[config.mk]
export PLATFORM = asap7
export DESIGN_NAME = serial_add_sub_flat
export DESIGN_NICKNAME = d
export VERILOG_FILES = /design/src/rtl/serial_add_sub_if.sv /design/src/rtl/serial_add_sub.sv /design/src/flat_wrapper.sv
export SDC_FILE = /design/constraint.sdc
export NUM_CORES = 1
export LEC_CHECK = 0
export BUFFER_PORTS_ARGS = -buffer_cell BUFx4_ASAP7_75t_R
export CORE_ASPECT_RATIO = 1.25
export CORE_MARGIN = 1.5
export CORE_UTILIZATION = 56
export CORNER = BC
export DETAILED_ROUTE_END_ITERATION = 10
export GPL_TIMING_DRIVEN = 0
export HOLD_SLACK_MARGIN = 15.0
export PLACE_DENSITY = 0.87
export SETUP_SLACK_MARGIN = 15.0
export SLEW_MARGIN = 20
export SYNTH_ARGS = -nofsm -noshare
export SYNTH_HDL_FRONTEND = slang
export SYNTH_SLANG_ARGS = --single-unit
[constraint.sdc]
# times in ps, capacitances in fF
create_clock -name clk -period 166 [get_ports clk]
set_clock_uncertainty 10 [all_clocks]
set_input_delay 8.3 -clock clk [delete_from_list [all_inputs] [get_ports clk]]
set_output_delay 8.3 -clock clk [all_outputs]
set_load 2 [all_outputs]
[src/rtl/serial_add_sub_if.sv]
// Handshake and operand/result bundle for the bit-serial adder/subtractor.
// The master drives the request side; the slave (the datapath) returns status and results.
interface serial_add_sub_if #(
    parameter int unsigned WIDTH = 8
);
    logic             start;
    logic             sub;
    logic             cin;
    logic [WIDTH-1:0] a;
    logic [WIDTH-1:0] b;
    logic             busy;
    logic             done;
    logic [WIDTH-1:0] sum;
    logic             cout;
    logic             overflow;

    modport master (
        output start, sub, cin, a, b,
        input  busy, done, sum, cout, overflow
    );

    modport slave (
        input  start, sub, cin, a, b,
        output busy, done, sum, cout, overflow
    );
endinterface

[src/rtl/serial_add_sub.sv]
// Bit-serial adder/subtractor: one full-adder cell and a carry flop, LSB first, one bit per clock.
// Subtraction is a + ~b + ~borrow_in; the final carry is inverted to report a borrow.
module serial_add_sub #(
    parameter int unsigned WIDTH = 8
) (
    input logic              clk,
    input logic              rst_n,
    serial_add_sub_if.slave  bus_io
);
    localparam int unsigned CntW = (WIDTH > 2) ? $clog2(WIDTH) : 1;
    localparam logic [CntW-1:0] LastCnt = CntW'(WIDTH - 1);

    localparam logic [1:0] StIdle = 2'd0;
    localparam logic [1:0] StRun  = 2'd1;
    localparam logic [1:0] StDone = 2'd2;

    logic [1:0]       state_q, state_d;
    logic [WIDTH-1:0] a_q, a_d;
    logic [WIDTH-1:0] b_q, b_d;
    logic [WIDTH-1:0] sum_q, sum_d;
    logic [CntW-1:0]  cnt_q, cnt_d;
    logic             c_q, c_d;
    logic             sub_q, sub_d;
    logic             cout_q, cout_d;
    logic             ovf_q, ovf_d;

    logic fa_s;
    logic fa_c;

    assign fa_s = a_q[0] ^ b_q[0] ^ c_q;
    assign fa_c = (a_q[0] & b_q[0]) | (a_q[0] & c_q) | (b_q[0] & c_q);

    always_comb begin
        state_d = state_q;
        a_d     = a_q;
        b_d     = b_q;
        sum_d   = sum_q;
        cnt_d   = cnt_q;
        c_d     = c_q;
        sub_d   = sub_q;
        cout_d  = cout_q;
        ovf_d   = ovf_q;
        case (state_q)
            StIdle: begin
                if (bus_io.start) begin
                    state_d = StRun;
                    a_d     = bus_io.a;
                    b_d     = bus_io.sub ? ~bus_io.b : bus_io.b;
                    c_d     = bus_io.cin ^ bus_io.sub;
                    sub_d   = bus_io.sub;
                    cnt_d   = '0;
                    sum_d   = '0;
                    cout_d  = 1'b0;
                    ovf_d   = 1'b0;
                end
            end
            StRun: begin
                sum_d = {fa_s, sum_q[WIDTH-1:1]};
                a_d   = a_q >> 1;
                b_d   = b_q >> 1;
                c_d   = fa_c;
                cnt_d = cnt_q + CntW'(1);
                if (cnt_q == LastCnt) begin
                    state_d = StDone;
                    cout_d  = fa_c ^ sub_q;
                    // Signed overflow: carry into the MSB differs from carry out of it.
                    ovf_d   = c_q ^ fa_c;
                end
            end
            StDone: begin
                state_d = StIdle;
            end
            default: begin
                state_d = StIdle;
            end
        endcase
    end

    always_ff @(posedge clk or negedge rst_n) begin
        if (!rst_n) begin
            state_q <= StIdle;
            a_q     <= '0;
            b_q     <= '0;
            sum_q   <= '0;
            cnt_q   <= '0;
            c_q     <= 1'b0;
            sub_q   <= 1'b0;
            cout_q  <= 1'b0;
            ovf_q   <= 1'b0;
        end else begin
            state_q <= state_d;
            a_q     <= a_d;
            b_q     <= b_d;
            sum_q   <= sum_d;
            cnt_q   <= cnt_d;
            c_q     <= c_d;
            sub_q   <= sub_d;
            cout_q  <= cout_d;
            ovf_q   <= ovf_d;
        end
    end

    assign bus_io.busy     = (state_q != StIdle);
    assign bus_io.done     = (state_q == StDone);
    assign bus_io.sum      = sum_q;
    assign bus_io.cout     = cout_q;
    assign bus_io.overflow = ovf_q;
endmodule

[src/flat_wrapper.sv]
// flat-port wrapper written by rule: the top's interface ports become plain ports
module serial_add_sub_flat 
#(
    parameter int unsigned WIDTH = 8
)
  (clk, rst_n, bus_io_start, bus_io_sub, bus_io_cin, bus_io_a, bus_io_b, bus_io_busy, bus_io_done, bus_io_sum, bus_io_cout, bus_io_overflow);
  serial_add_sub_if #(.WIDTH(WIDTH)) bus_io_i ();
  input logic clk;
  input logic rst_n;
  input wire logic [$bits(bus_io_i.start)-1:0] bus_io_start;
  input wire logic [$bits(bus_io_i.sub)-1:0] bus_io_sub;
  input wire logic [$bits(bus_io_i.cin)-1:0] bus_io_cin;
  input wire logic [$bits(bus_io_i.a)-1:0] bus_io_a;
  input wire logic [$bits(bus_io_i.b)-1:0] bus_io_b;
  output wire logic [$bits(bus_io_i.busy)-1:0] bus_io_busy;
  output wire logic [$bits(bus_io_i.done)-1:0] bus_io_done;
  output wire logic [$bits(bus_io_i.sum)-1:0] bus_io_sum;
  output wire logic [$bits(bus_io_i.cout)-1:0] bus_io_cout;
  output wire logic [$bits(bus_io_i.overflow)-1:0] bus_io_overflow;
  assign bus_io_i.start = bus_io_start;
  assign bus_io_i.sub = bus_io_sub;
  assign bus_io_i.cin = bus_io_cin;
  assign bus_io_i.a = bus_io_a;
  assign bus_io_i.b = bus_io_b;
  assign bus_io_busy = bus_io_i.busy;
  assign bus_io_done = bus_io_i.done;
  assign bus_io_sum = bus_io_i.sum;
  assign bus_io_cout = bus_io_i.cout;
  assign bus_io_overflow = bus_io_i.overflow;
  serial_add_sub #(.WIDTH(WIDTH)) u_core (.clk(clk), .rst_n(rst_n), .bus_io(bus_io_i));
endmodule
==> results.json, run 1 <==
{
  "outcome": "complete, but fails checks",
  "violations": "setup timing",
  "nNetsFinal": 309,
  "avgViaCountPerCell": 6.094,
  "tns_ps": -0.1816,
  "power.density_mw_per_mm2": 43690,
  "port_buffers": 30,
  "diodes": 0,
  "drv_slew": 0,
  "cts.sinks": 33,
  "dr.pass1.iters": 2,
  "clock_latency_ps": 38,
  "ir_worst_vdd_v": 0.008644,
  "fin_crit_sh": 1.001,
  "max_freq_mhz": 6018,
  "maxCapViolCount": 0,
  "synth_seq_cells": 33,
  "nFillCells": 166,
  "max_slew_margin": 0.6606,
  "worstPathArrival_ps": 180,
  "path_cells": "BUFx6f, BUFx6f, AND3x2, BUFx6f, AO32x1, AOI21x1",
  "dp_slack_ps": 10.20,
  "grtUsageTotal": 0.07036,
  "final_area_um2": 36.74,
  "numCtsBuffers": 5,
  "ant_nets": 0,
  "wl_per_cell_um": 1.710,
  "drc": 0,
  "wl_m2_um": 184,
  "cp_max_fo": 5,
  "sequential_cell_area_um2": 12.51,
  "top_usage_layer": "M2",
  "cp_data_required_time_ps": 180,
  "globalRoute.totalOverflow": 0,
  "syn_area_per_cell_um2": 0.1580,
  "r2r_start": "u_core.state_q[0]",
  "num_rows": 27,
  "die_w_um": 8.952,
  "dr_wl_m4_um": 55,
  "holdPathStages": 5,
  "worstMarginPinSlew_ps": 108.6,
  "dr_total_vias": 2078,
  "cp_common_cell": "BUFx6f",
  "cts-root-buf": "BUFx2",
  "htree_num_levels": 2,
  "gr-usage-m4": 0.02533,
  "die-height_um": 10.44,
  "grt_max_degree": 34,
  "setup.worst_path.end_class": "flop",
  "synth_top_area_share": 0.5044,
  "hp-start": "bus_io_a[4]",
  "critPathMaxStageDelay_ps": 45,
  "reg2reg_depth": 6,
  "p_leak_nw": 18.86,
  "dr_wl_m3_um": 323,
  "place_area_um2": 30.84,
  "instances_no_fill": 341,
  "synth_top_cell_by_area": "DFFASRHQNx1",
  "ys_seq_area_frac": 0.5044,
  "synth_area_um2": 24.80,
  "setup_violations": 1,
  "cts.path.max_buffers": 2,
  "power_mw": 1.605,
  "crit_path_start_kind": "flop",
  "timing.final.ws_setup_ps": -0.1816,
  "layout-drive-gt1-share": 0.4878,
  "rsz0062_at_grt": "yes",
  "path_clk_slew_ps": 23,
  "whs_ps": 14.96,
  "yosysUniqueCellTypes": 27,
  "dp_hpwl_um": 345.6,
  "ys.warnings.count": 1,
  "critical_path_class": "flop to flop",
  "syn_inst": 157,
  "io_pins": 33,
  "detail_route.wirelength_um": 583,
  "routabilityCongestion": 0.4881,
  "drt_iter0_markers": 45,
  "cp-startpoint": "u_core.state_q[0]",
  "period_needed_ps": 166.2,
  "core_um2": 43.30,
  "hold_viol_final": 0,
  "cts_tree": "done",
  "initial_core_util": 0.5727,
  "gr-usage-m2": 0.1451,
  "multiInputGateArea_um2": 9.798,
  "syn_to_final_growth_pct": 48.15,
  "grt_pass1_vias": 1844,
  "final_util": 0.8485,
  "cp_slowest_cell": "DFFASRHQNx1",
  "die_area_um2": 93.46,
  "placed_cells": 273,
  "grt_pass1_wl_um": 842,
  "m3_usage": 0.1445,
  "synth_area_leaders": "DFFASRHQNx1, AO32x1, XNOR2x2",
  "holdCritPathClass": "input port to flop"
}
[flip-flops by register name (all words and copies together), names as in the netlist]
| register | flops |
|---|---|
| u_core.c_q | 1 |
| u_core.bus_io.overflow | 1 |
| u_core.state_q | 2 |
| u_core.bus_io.sum | 8 |
| u_core.cnt_q | 3 |
| u_core.b_q | 8 |
| u_core.bus_io.cout | 1 |
| u_core.a_q | 8 |
| u_core.sub_q | 1 |
[cells in the mapped netlist]
cell	instances
AND2x2	3
AND3x1	9
AND3x2	1
AO21x1	9
AO21x2	3
AO22x1	7
AO32x1	15
AOI211x1	1
AOI21x1	7
BUFx2	3
BUFx3	1
BUFx4f	4
BUFx6f	4
DFFASRHQNx1	33
FAx1	1
INVx1	22
INVx2	2
INVx3	1
NAND2x2	1
NOR2x1	6
OA21x2	6
OAI22x1	1
OR2x2	2
OR3x1	3
TIEHIx1	1
XNOR2x2	10
XOR2x2	1
[cell usage in the layout, fill, tap and decap left out]
master	netlist	layout
BUFx2	3	59
DFFASRHQNx1	33	33
TIEHIx1	1	33
BUFx4	0	28
INVx1	22	22
AO32x1	15	15
BUFx6f	4	10
XNOR2x2	10	10
AND3x1	9	9
AO21x1	9	9
BUFx3	1	8
AO22x1	7	7
AOI21x1	7	7
NOR2x1	6	6
OA21x2	6	6
AO21x2	3	3
OR3x1	3	3
BUFx12f	0	2
AND2x2	3	2
INVx2	2	2
OR2x2	2	2
BUFx4f	4	2
NAND2x2	1	1
INVx4	0	1
AND2x4	0	1
AND3x2	1	1
AOI211x1	1	1
XOR2x2	1	1
OAI22x1	1	1
FAx1	1	1
BUFx8	0	1
[power by group]
group | internal (mW) | switching [mW] | total (mW)
Combinational | 0.512 | 0.383 | 0.895
Sequential | 0.456 | 0.0814 | 0.537
Clock | 0.0753 | 0.0974 | 0.173
Total | 1.04 | 0.562 | 1.61
[area by class of cell]
cell class | instances | area share
Sequential cell | 33 | 0.3405
Multi-Input combinational cell | 86 | 0.2667
Timing Repair Buffer | 91 | 0.2187
Buffer | 12 | 0.04365
Tap cell | 54 | 0.04286
Tie cell | 33 | 0.03929
Inverter | 25 | 0.03175
Clock buffer | 7 | 0.01667
[timing repair]
action	4_1_cts	5_1_grt
cloned	3	1
pin swaps	4	10
setup buffers	7	1
hold endpoints to repair	56	16
hold buffers	30	19
setup endpoints to repair	18	33
resized for setup	10	6
[cell families (layout without fill, tap and decap cells)]
logic type / Yosys count / count (layout) / share of synthesized area
AOI/OAI and AO/OA: 49 / 49 / 0.2222
other: 1 / 33 / 0.001764
xor gates and xnor gates: 11 / 11 / 0.07113
adders and majority gates: 1 / 1 / 0.008230
buffers and inverters: 37 / 135 / 0.1011
and+or+nand+nor: 25 / 25 / 0.09112
DFF: 33 / 33 / 0.5044
[final timing paths]
kind	endpoint	slack, ps
max	u_core.b_q[6]	-0.2
min	u_core.a_q[4]	15
max reg2reg	u_core.b_q[6]	-0.2
min reg2reg	u_core.b_q[7]	29
max in group asynchronous	u_core.b_q[5]	96
min in group asynchronous	u_core.bus_io.overflow	25
[metal layers]
| layer | part of all wire | vias to the layer above |
|---|---|---|
| M1 | - | 758 |
| M2 | 0.32 | 1151 |
| M3 | 0.55 | 147 |
| M4 | 0.094 | 22 |
| M5 | 0.034 | 0 |
| M6 | 0 | 0 |
| M7 | 0 | - |
[critical path, delay by kind of cell, from the launching register on]
family	cells	cell delay (ps)
buffers and inverters	3	46
AO/OA/AOI/OAI	2	33
AND/OR/NAND/NOR	1	16
flip-flops	1	45
Power figures use the tool's default switching activity.
==> run 2: changes to the inputs <==
--- a/config.mk
+++ b/config.mk
@@ -13,7 +13,7 @@
 export DETAILED_ROUTE_END_ITERATION = 10
 export GPL_TIMING_DRIVEN = 0
 export HOLD_SLACK_MARGIN = 15.0
-export PLACE_DENSITY = 0.87
+export PLACE_DENSITY = 0.82
 export SETUP_SLACK_MARGIN = 15.0
 export SLEW_MARGIN = 20
 export SYNTH_ARGS = -nofsm -noshare
==> run 2 against run 1 <==
  * The flow still finishes with violations (setup timing)
  * Count of clock-buffer cells in the layout is 1 higher
  * Flip-flop and latch count stayed put
  * Hold slack better by 3.6 ps
  * Wire length is 3.8% lower
  * Utilization is 0.20 points lower
  * Worst setup slack worse by 1.3 ps
  * Final cell count is 1.5% lower
  * Global-route usage is 0.33 points higher
  * Die area stayed put
  * Critical path type unchanged
==> results.json, run 2 (synthesis results as in run 1) <==
{
  "outcome": "complete, but fails checks",
  "violations": "setup timing",
  "initial_core_util": 0.5727,
  "clock_latency_ps": 37,
  "cts.path.max_buffers": 2,
  "multiInputGateArea_um2": 9.871,
  "globalRoute.totalOverflow": 0,
  "die_area_um2": 93.46,
  "drv_slew": 0,
  "dr_total_vias": 2026,
  "crit_path_end": "u_core.b_q[4]",
  "layout_common_cells": "BUFx2, DFFASRHQNx1, TIEHIx1, BUFx4, INVx1",
  "crit_path_start_kind": "flop",
  "path_clk_slew_ps": 23,
  "final_util": 0.8465,
  "io_pins": 33,
  "die_w_um": 8.952,
  "grt_max_degree": 34,
  "timing.final.ws_setup_ps": -1.465,
  "cp-startpoint": "u_core.state_q[0]",
  "critical_path_class": "flop to flop",
  "cts.sinks": 33,
  "fin_crit_sh": 1.009,
  "sequential_cell_area_um2": 12.51,
  "cp_data_required_time_ps": 180,
  "ant_nets": 0,
  "max_freq_mhz": 5971,
  "worstPathArrival_ps": 181,
  "hold_viol_final": 0,
  "p_leak_nw": 18.98,
  "setup.worst_path.end_class": "flop",
  "tns_ps": -2.554,
  "ir_worst_vdd_v": 0.01003,
  "rsz0062_at_grt": "yes",
  "diodes": 0,
  "avgViaCountPerCell": 6.030,
  "port_buffers": 30,
  "syn_to_final_growth_pct": 47.79,
  "period_needed_ps": 167.5,
  "r2r_start": "u_core.state_q[0]",
  "worstMarginPinSlew_ps": 110.5,
  "max_slew_margin": 0.6548,
  "nNetsFinal": 303,
  "detail_route.wirelength_um": 561,
  "wl_per_cell_um": 1.670,
  "dp_hpwl_um": 374.4,
  "reg2reg_depth": 6,
  "die-height_um": 10.44,
  "numCtsBuffers": 5,
  "dr.pass1.iters": 2,
  "setup_violations": 3,
  "layout-drive-gt1-share": 0.4823,
  "cts-root-buf": "BUFx2",
  "num_rows": 27,
  "grt_pass1_vias": 1956,
  "placed_cells": 273,
  "core_um2": 43.30,
  "htree_num_levels": 2,
  "rrSetupSlack_ps": -1,
  "final_common_cell": "BUFx2",
  "instances_no_fill": 336,
  "whs_ps": 18.57,
  "power.density_mw_per_mm2": 44530,
  "hp-start": "bus_io_cin",
  "dp_slack_ps": 10.10,
  "holdCritPathClass": "input port to flop",
  "cp_max_fo": 8,
  "r2r-end": "u_core.b_q[4]",
  "drc": 0,
  "routabilityCongestion": 0.4951,
  "grt_pass1_wl_um": 883,
  "maxCapViolCount": 0,
  "nFillCells": 154,
  "grtUsageTotal": 0.07365,
  "drt_iter0_markers": 38,
  "cts_tree": "done"
}
## run 2: worst min path at each step
stage,slack (ps),endpoint,depth (start not counted)
after floorplan,-19,u_core.a_q[0],0
after global placement,11,u_core.bus_io.sum[0],1
after detailed placement,11,u_core.bus_io.sum[1],1
after CTS,16,u_core.bus_io.sum[6],4
after global routing,19,u_core.c_q,5
final,19,u_core.c_q,5
## run 2: worst max-delay path, stage by stage, from the launching register on
cell and delay (ps):
DFFASRHQNx1 45, BUFx6f 18, BUFx12f 14, AND3x2 16, BUFx6f 15, AO32x1 24
AOI21x1 10
## run 2: timing repair
item | CTS | global route
pin swaps | 3 | 6
hold buffers | 47 | 1
gates cloned | 1 | 0
endpoints found under the hold margin | 60 | 1
gates resized for setup | 10 | 7
setup buffers | 3 | 3
endpoints found under the setup margin | 14 | 30
## run 2: routing by layer
| layer | up-vias | wire (um) | GRT usage |
|---|---|---|---|
| M1 | 746 | - | - |
| M2 | 1108 | 171 | 0.1434 |
| M3 | 156 | 307 | 0.1626 |
| M4 | 16 | 62 | 0.02578 |
| M5 | 0 | 18 | 0.02411 |
| M6 | 0 | 0 | 0 |
| M7 | - | 0 | 0 |
## run 2: final cells by class
cell class	instances	area share
timing repair buffer	85	0.2056
multi-input combinational	86	0.2693
buffer	12	0.04455
tap	54	0.04296
clock buffer	8	0.02466
tie	33	0.03938
sequential	33	0.3413
inverter	25	0.03222
## run 2: metrics by stage
stage	total power, mW	instance area (um^2)
after floorplan	1.116	26.20
after global placement	1.255	30.84
after detailed placement	1.272	30.84
after CTS	1.591	36.01
after global routing	1.678	36.65
final	1.632	36.65
## run 2: where the power goes
part	leakage (nW)	internal (mW)	switching, mW
sequential	3.69	0.456	0.0865
combinational	14.6	0.489	0.370
clock	0.718	0.129	0.101
==> run 3: changes to the inputs <==
--- a/config.mk
+++ b/config.mk
@@ -14,8 +14,6 @@
 export GPL_TIMING_DRIVEN = 0
 export HOLD_SLACK_MARGIN = 15.0
 export PLACE_DENSITY = 0.82
-export SETUP_SLACK_MARGIN = 15.0
-export SLEW_MARGIN = 20
 export SYNTH_ARGS = -nofsm -noshare
 export SYNTH_HDL_FRONTEND = slang
 export SYNTH_SLANG_ARGS = --single-unit
==> run 3 against run 2 <==
  * The flow finishes with violations (hold timing, setup timing)
  * Worst setup slack improved by 1.3 ps
  * Hold slack lost 40 ps
  * Final cell count decreased by 0.60%
==> results.json, run 3 (synthesis results as in run 1) <==
{
  "outcome": "complete, but fails checks",
  "violations": "hold timing, setup timing",
  "ir_worst_vdd_v": 0.008906,
  "combPwrFrac": 0.527,
  "setup.worst_path.end_class": "flop",
  "cp_max_fo": 10,
  "fin_crit_sh": 1.001,
  "die_area_um2": 93.46,
  "path_cells": "BUFx6f, BUFx12f, AND3x2, BUFx6f, AO32x1, AOI21x1",
  "cp_data_required_time_ps": 181,
  "ant_nets": 0,
  "instances_no_fill": 334,
  "period_needed_ps": 166.1,
  "layout-drive-gt1-share": 0.4750,
  "initial_core_util": 0.5727,
  "numCtsBuffers": 5,
  "drc": 0,
  "cts_tree": "done",
  "hp-start": "bus_io_start",
  "avgViaCountPerCell": 5.904,
  "grt_pass1_vias": 1948,
  "setup_violations": 1,
  "htree_num_levels": 2,
  "max_slew_margin": 0.6500,
  "power.density_mw_per_mm2": 45190,
  "die_w_um": 8.952,
  "cp-startpoint": "u_core.state_q[0]",
  "detail_route.wirelength_um": 560,
  "p_switching_mw": 0.5575,
  "grt_pass1_wl_um": 870,
  "worstPathArrival_ps": 181,
  "syn_to_final_growth_pct": 45.85,
  "cp_common_cell": "BUFx6f",
  "die-height_um": 10.44,
  "dp_hpwl_um": 374.4,
  "dr.pass1.iters": 3,
  "final_area_um2": 36.17,
  "dp_slack_ps": 10.10,
  "pwr-share-seq": 0.331,
  "r2r_start": "u_core.state_q[0]",
  "drv_slew": 0,
  "wl_per_cell_um": 1.677,
  "diodes": 0,
  "globalRoute.totalOverflow": 0,
  "routabilityCongestion": 0.4951,
  "clock_latency_ps": 39,
  "power_frac_clock": 0.142,
  "crit_path_start_kind": "flop",
  "nNetsFinal": 301,
  "num_rows": 27,
  "max_freq_mhz": 6020,
  "whs_ps": -21.24,
  "path_clk_slew_ps": 25,
  "internal-power_mw": 1.077,
  "layout_common_cells": "BUFx2, DFFASRHQNx1, TIEHIx1, BUFx4, INVx1",
  "cts.path.max_buffers": 2,
  "rsz0062_at_grt": "yes",
  "core_um2": 43.30,
  "switching_share": 0.3411,
  "maxCapViolCount": 0,
  "port_buffers": 30,
  "critical-path-top-delay-family": "buffers and inverters",
  "power_mw": 1.635,
  "drt_iter0_markers": 47,
  "nFillCells": 172,
  "cp_slowest_cell": "DFFASRHQNx1",
  "place_area_um2": 30.84,
  "hold_viol_final": 1,
  "p_leak_nw": 18.44,
  "grtUsageTotal": 0.07358,
  "critical_path_class": "flop to flop",
  "worstMarginPinSlew_ps": 112.0,
  "cts.sinks": 33,
  "grt_max_degree": 34,
  "cts-root-buf": "BUFx2",
  "placed_cells": 273,
  "dr_total_vias": 1972,
  "io_pins": 33,
  "critPathMaxStageDelay_ps": 45,
  "final_common_cell": "BUFx2",
  "crit_buf_inv": 3,
  "timing.final.ws_setup_ps": -0.1261,
  "holdCritPathClass": "input port to flop"
}
run 3: changes by cell type in the layout (fill, tap and decap cells not counted), sizes merged:
cell	before	now
BUF	105	103
run 3: final timing paths:
path	end	slack, ps	depth (start not counted)
min in group asynchronous	u_core.bus_io.sum[6]	24	5
max	u_core.b_q[5]	-0.1	6
min reg2reg	u_core.b_q[1]	29	1
max in group asynchronous	u_core.b_q[0]	94	5
max reg2reg	u_core.b_q[5]	-0.1	6
min	u_core.b_q[7]	-21	3
run 3: power groups by stage:
stage	clock, mW	combinational, mW	sequential (mW)
2_1_floorplan	0	0.576	0.540
3_3_place_gp	0	0.708	0.547
3_5_place_dp	0	0.722	0.550
4_1_cts	0.231	0.797	0.541
5_1_grt	0.240	0.895	0.547
6_report	0.232	0.862	0.542
run 3: what timing repair did:
item / 4_1_cts / 5_1_grt
endpoints found under the hold margin: 60 / 16
setup buffers: 1 / 6
hold buffers: 45 / 1
gates cloned: 0 / 2
pin swaps: 0 / 4
resized for setup: 3 / 4
endpoints found under the setup margin: 1 / 10
run 3: metrics by stage:
| step | setup TNS, ps | utilization |
|---|---|---|
| 5_1_grt | -12.99 | 0.8354 |
| 3_5_place_dp | 0 | 0.7121 |
| 4_1_cts | -0.1379 | 0.8162 |
| 2_1_floorplan | 0 | - |
| 3_3_place_gp | 0 | 0.7121 |
| 6_report | -0.1261 | 0.8354 |
run 3: layout make-up:
class	count	area (um^2)	area share
Sequential cell	33	12.51	0.3458
Multi-Input combinational cell	86	9.798	0.2709
Timing Repair Buffer	83	7.246	0.2003
Tap cell	54	1.575	0.04353
Buffer	12	1.531	0.04232
Tie cell	33	1.443	0.03990
Inverter	25	1.166	0.03225
Clock buffer	8	0.9040	0.02499
run 3: per-layer routing:
metal | up-vias | GRT usage | wire length [um]
M1 | 742 | - | -
M5 | 0 | 0.02634 | 19
M7 | - | 0 | 0
M2 | 1079 | 0.1360 | 176
M3 | 133 | 0.1649 | 305
M6 | 0 | 0 | 0
M4 | 18 | 0.02800 | 59
run 3: worst register-to-register path, stage delays in order (launching register included):
cell and delay [ps]:
DFFASRHQNx1 45, BUFx6f 18, BUFx12f 15, AND3x2 17
BUFx6f 15, AO32x1 25, AOI21x1 10
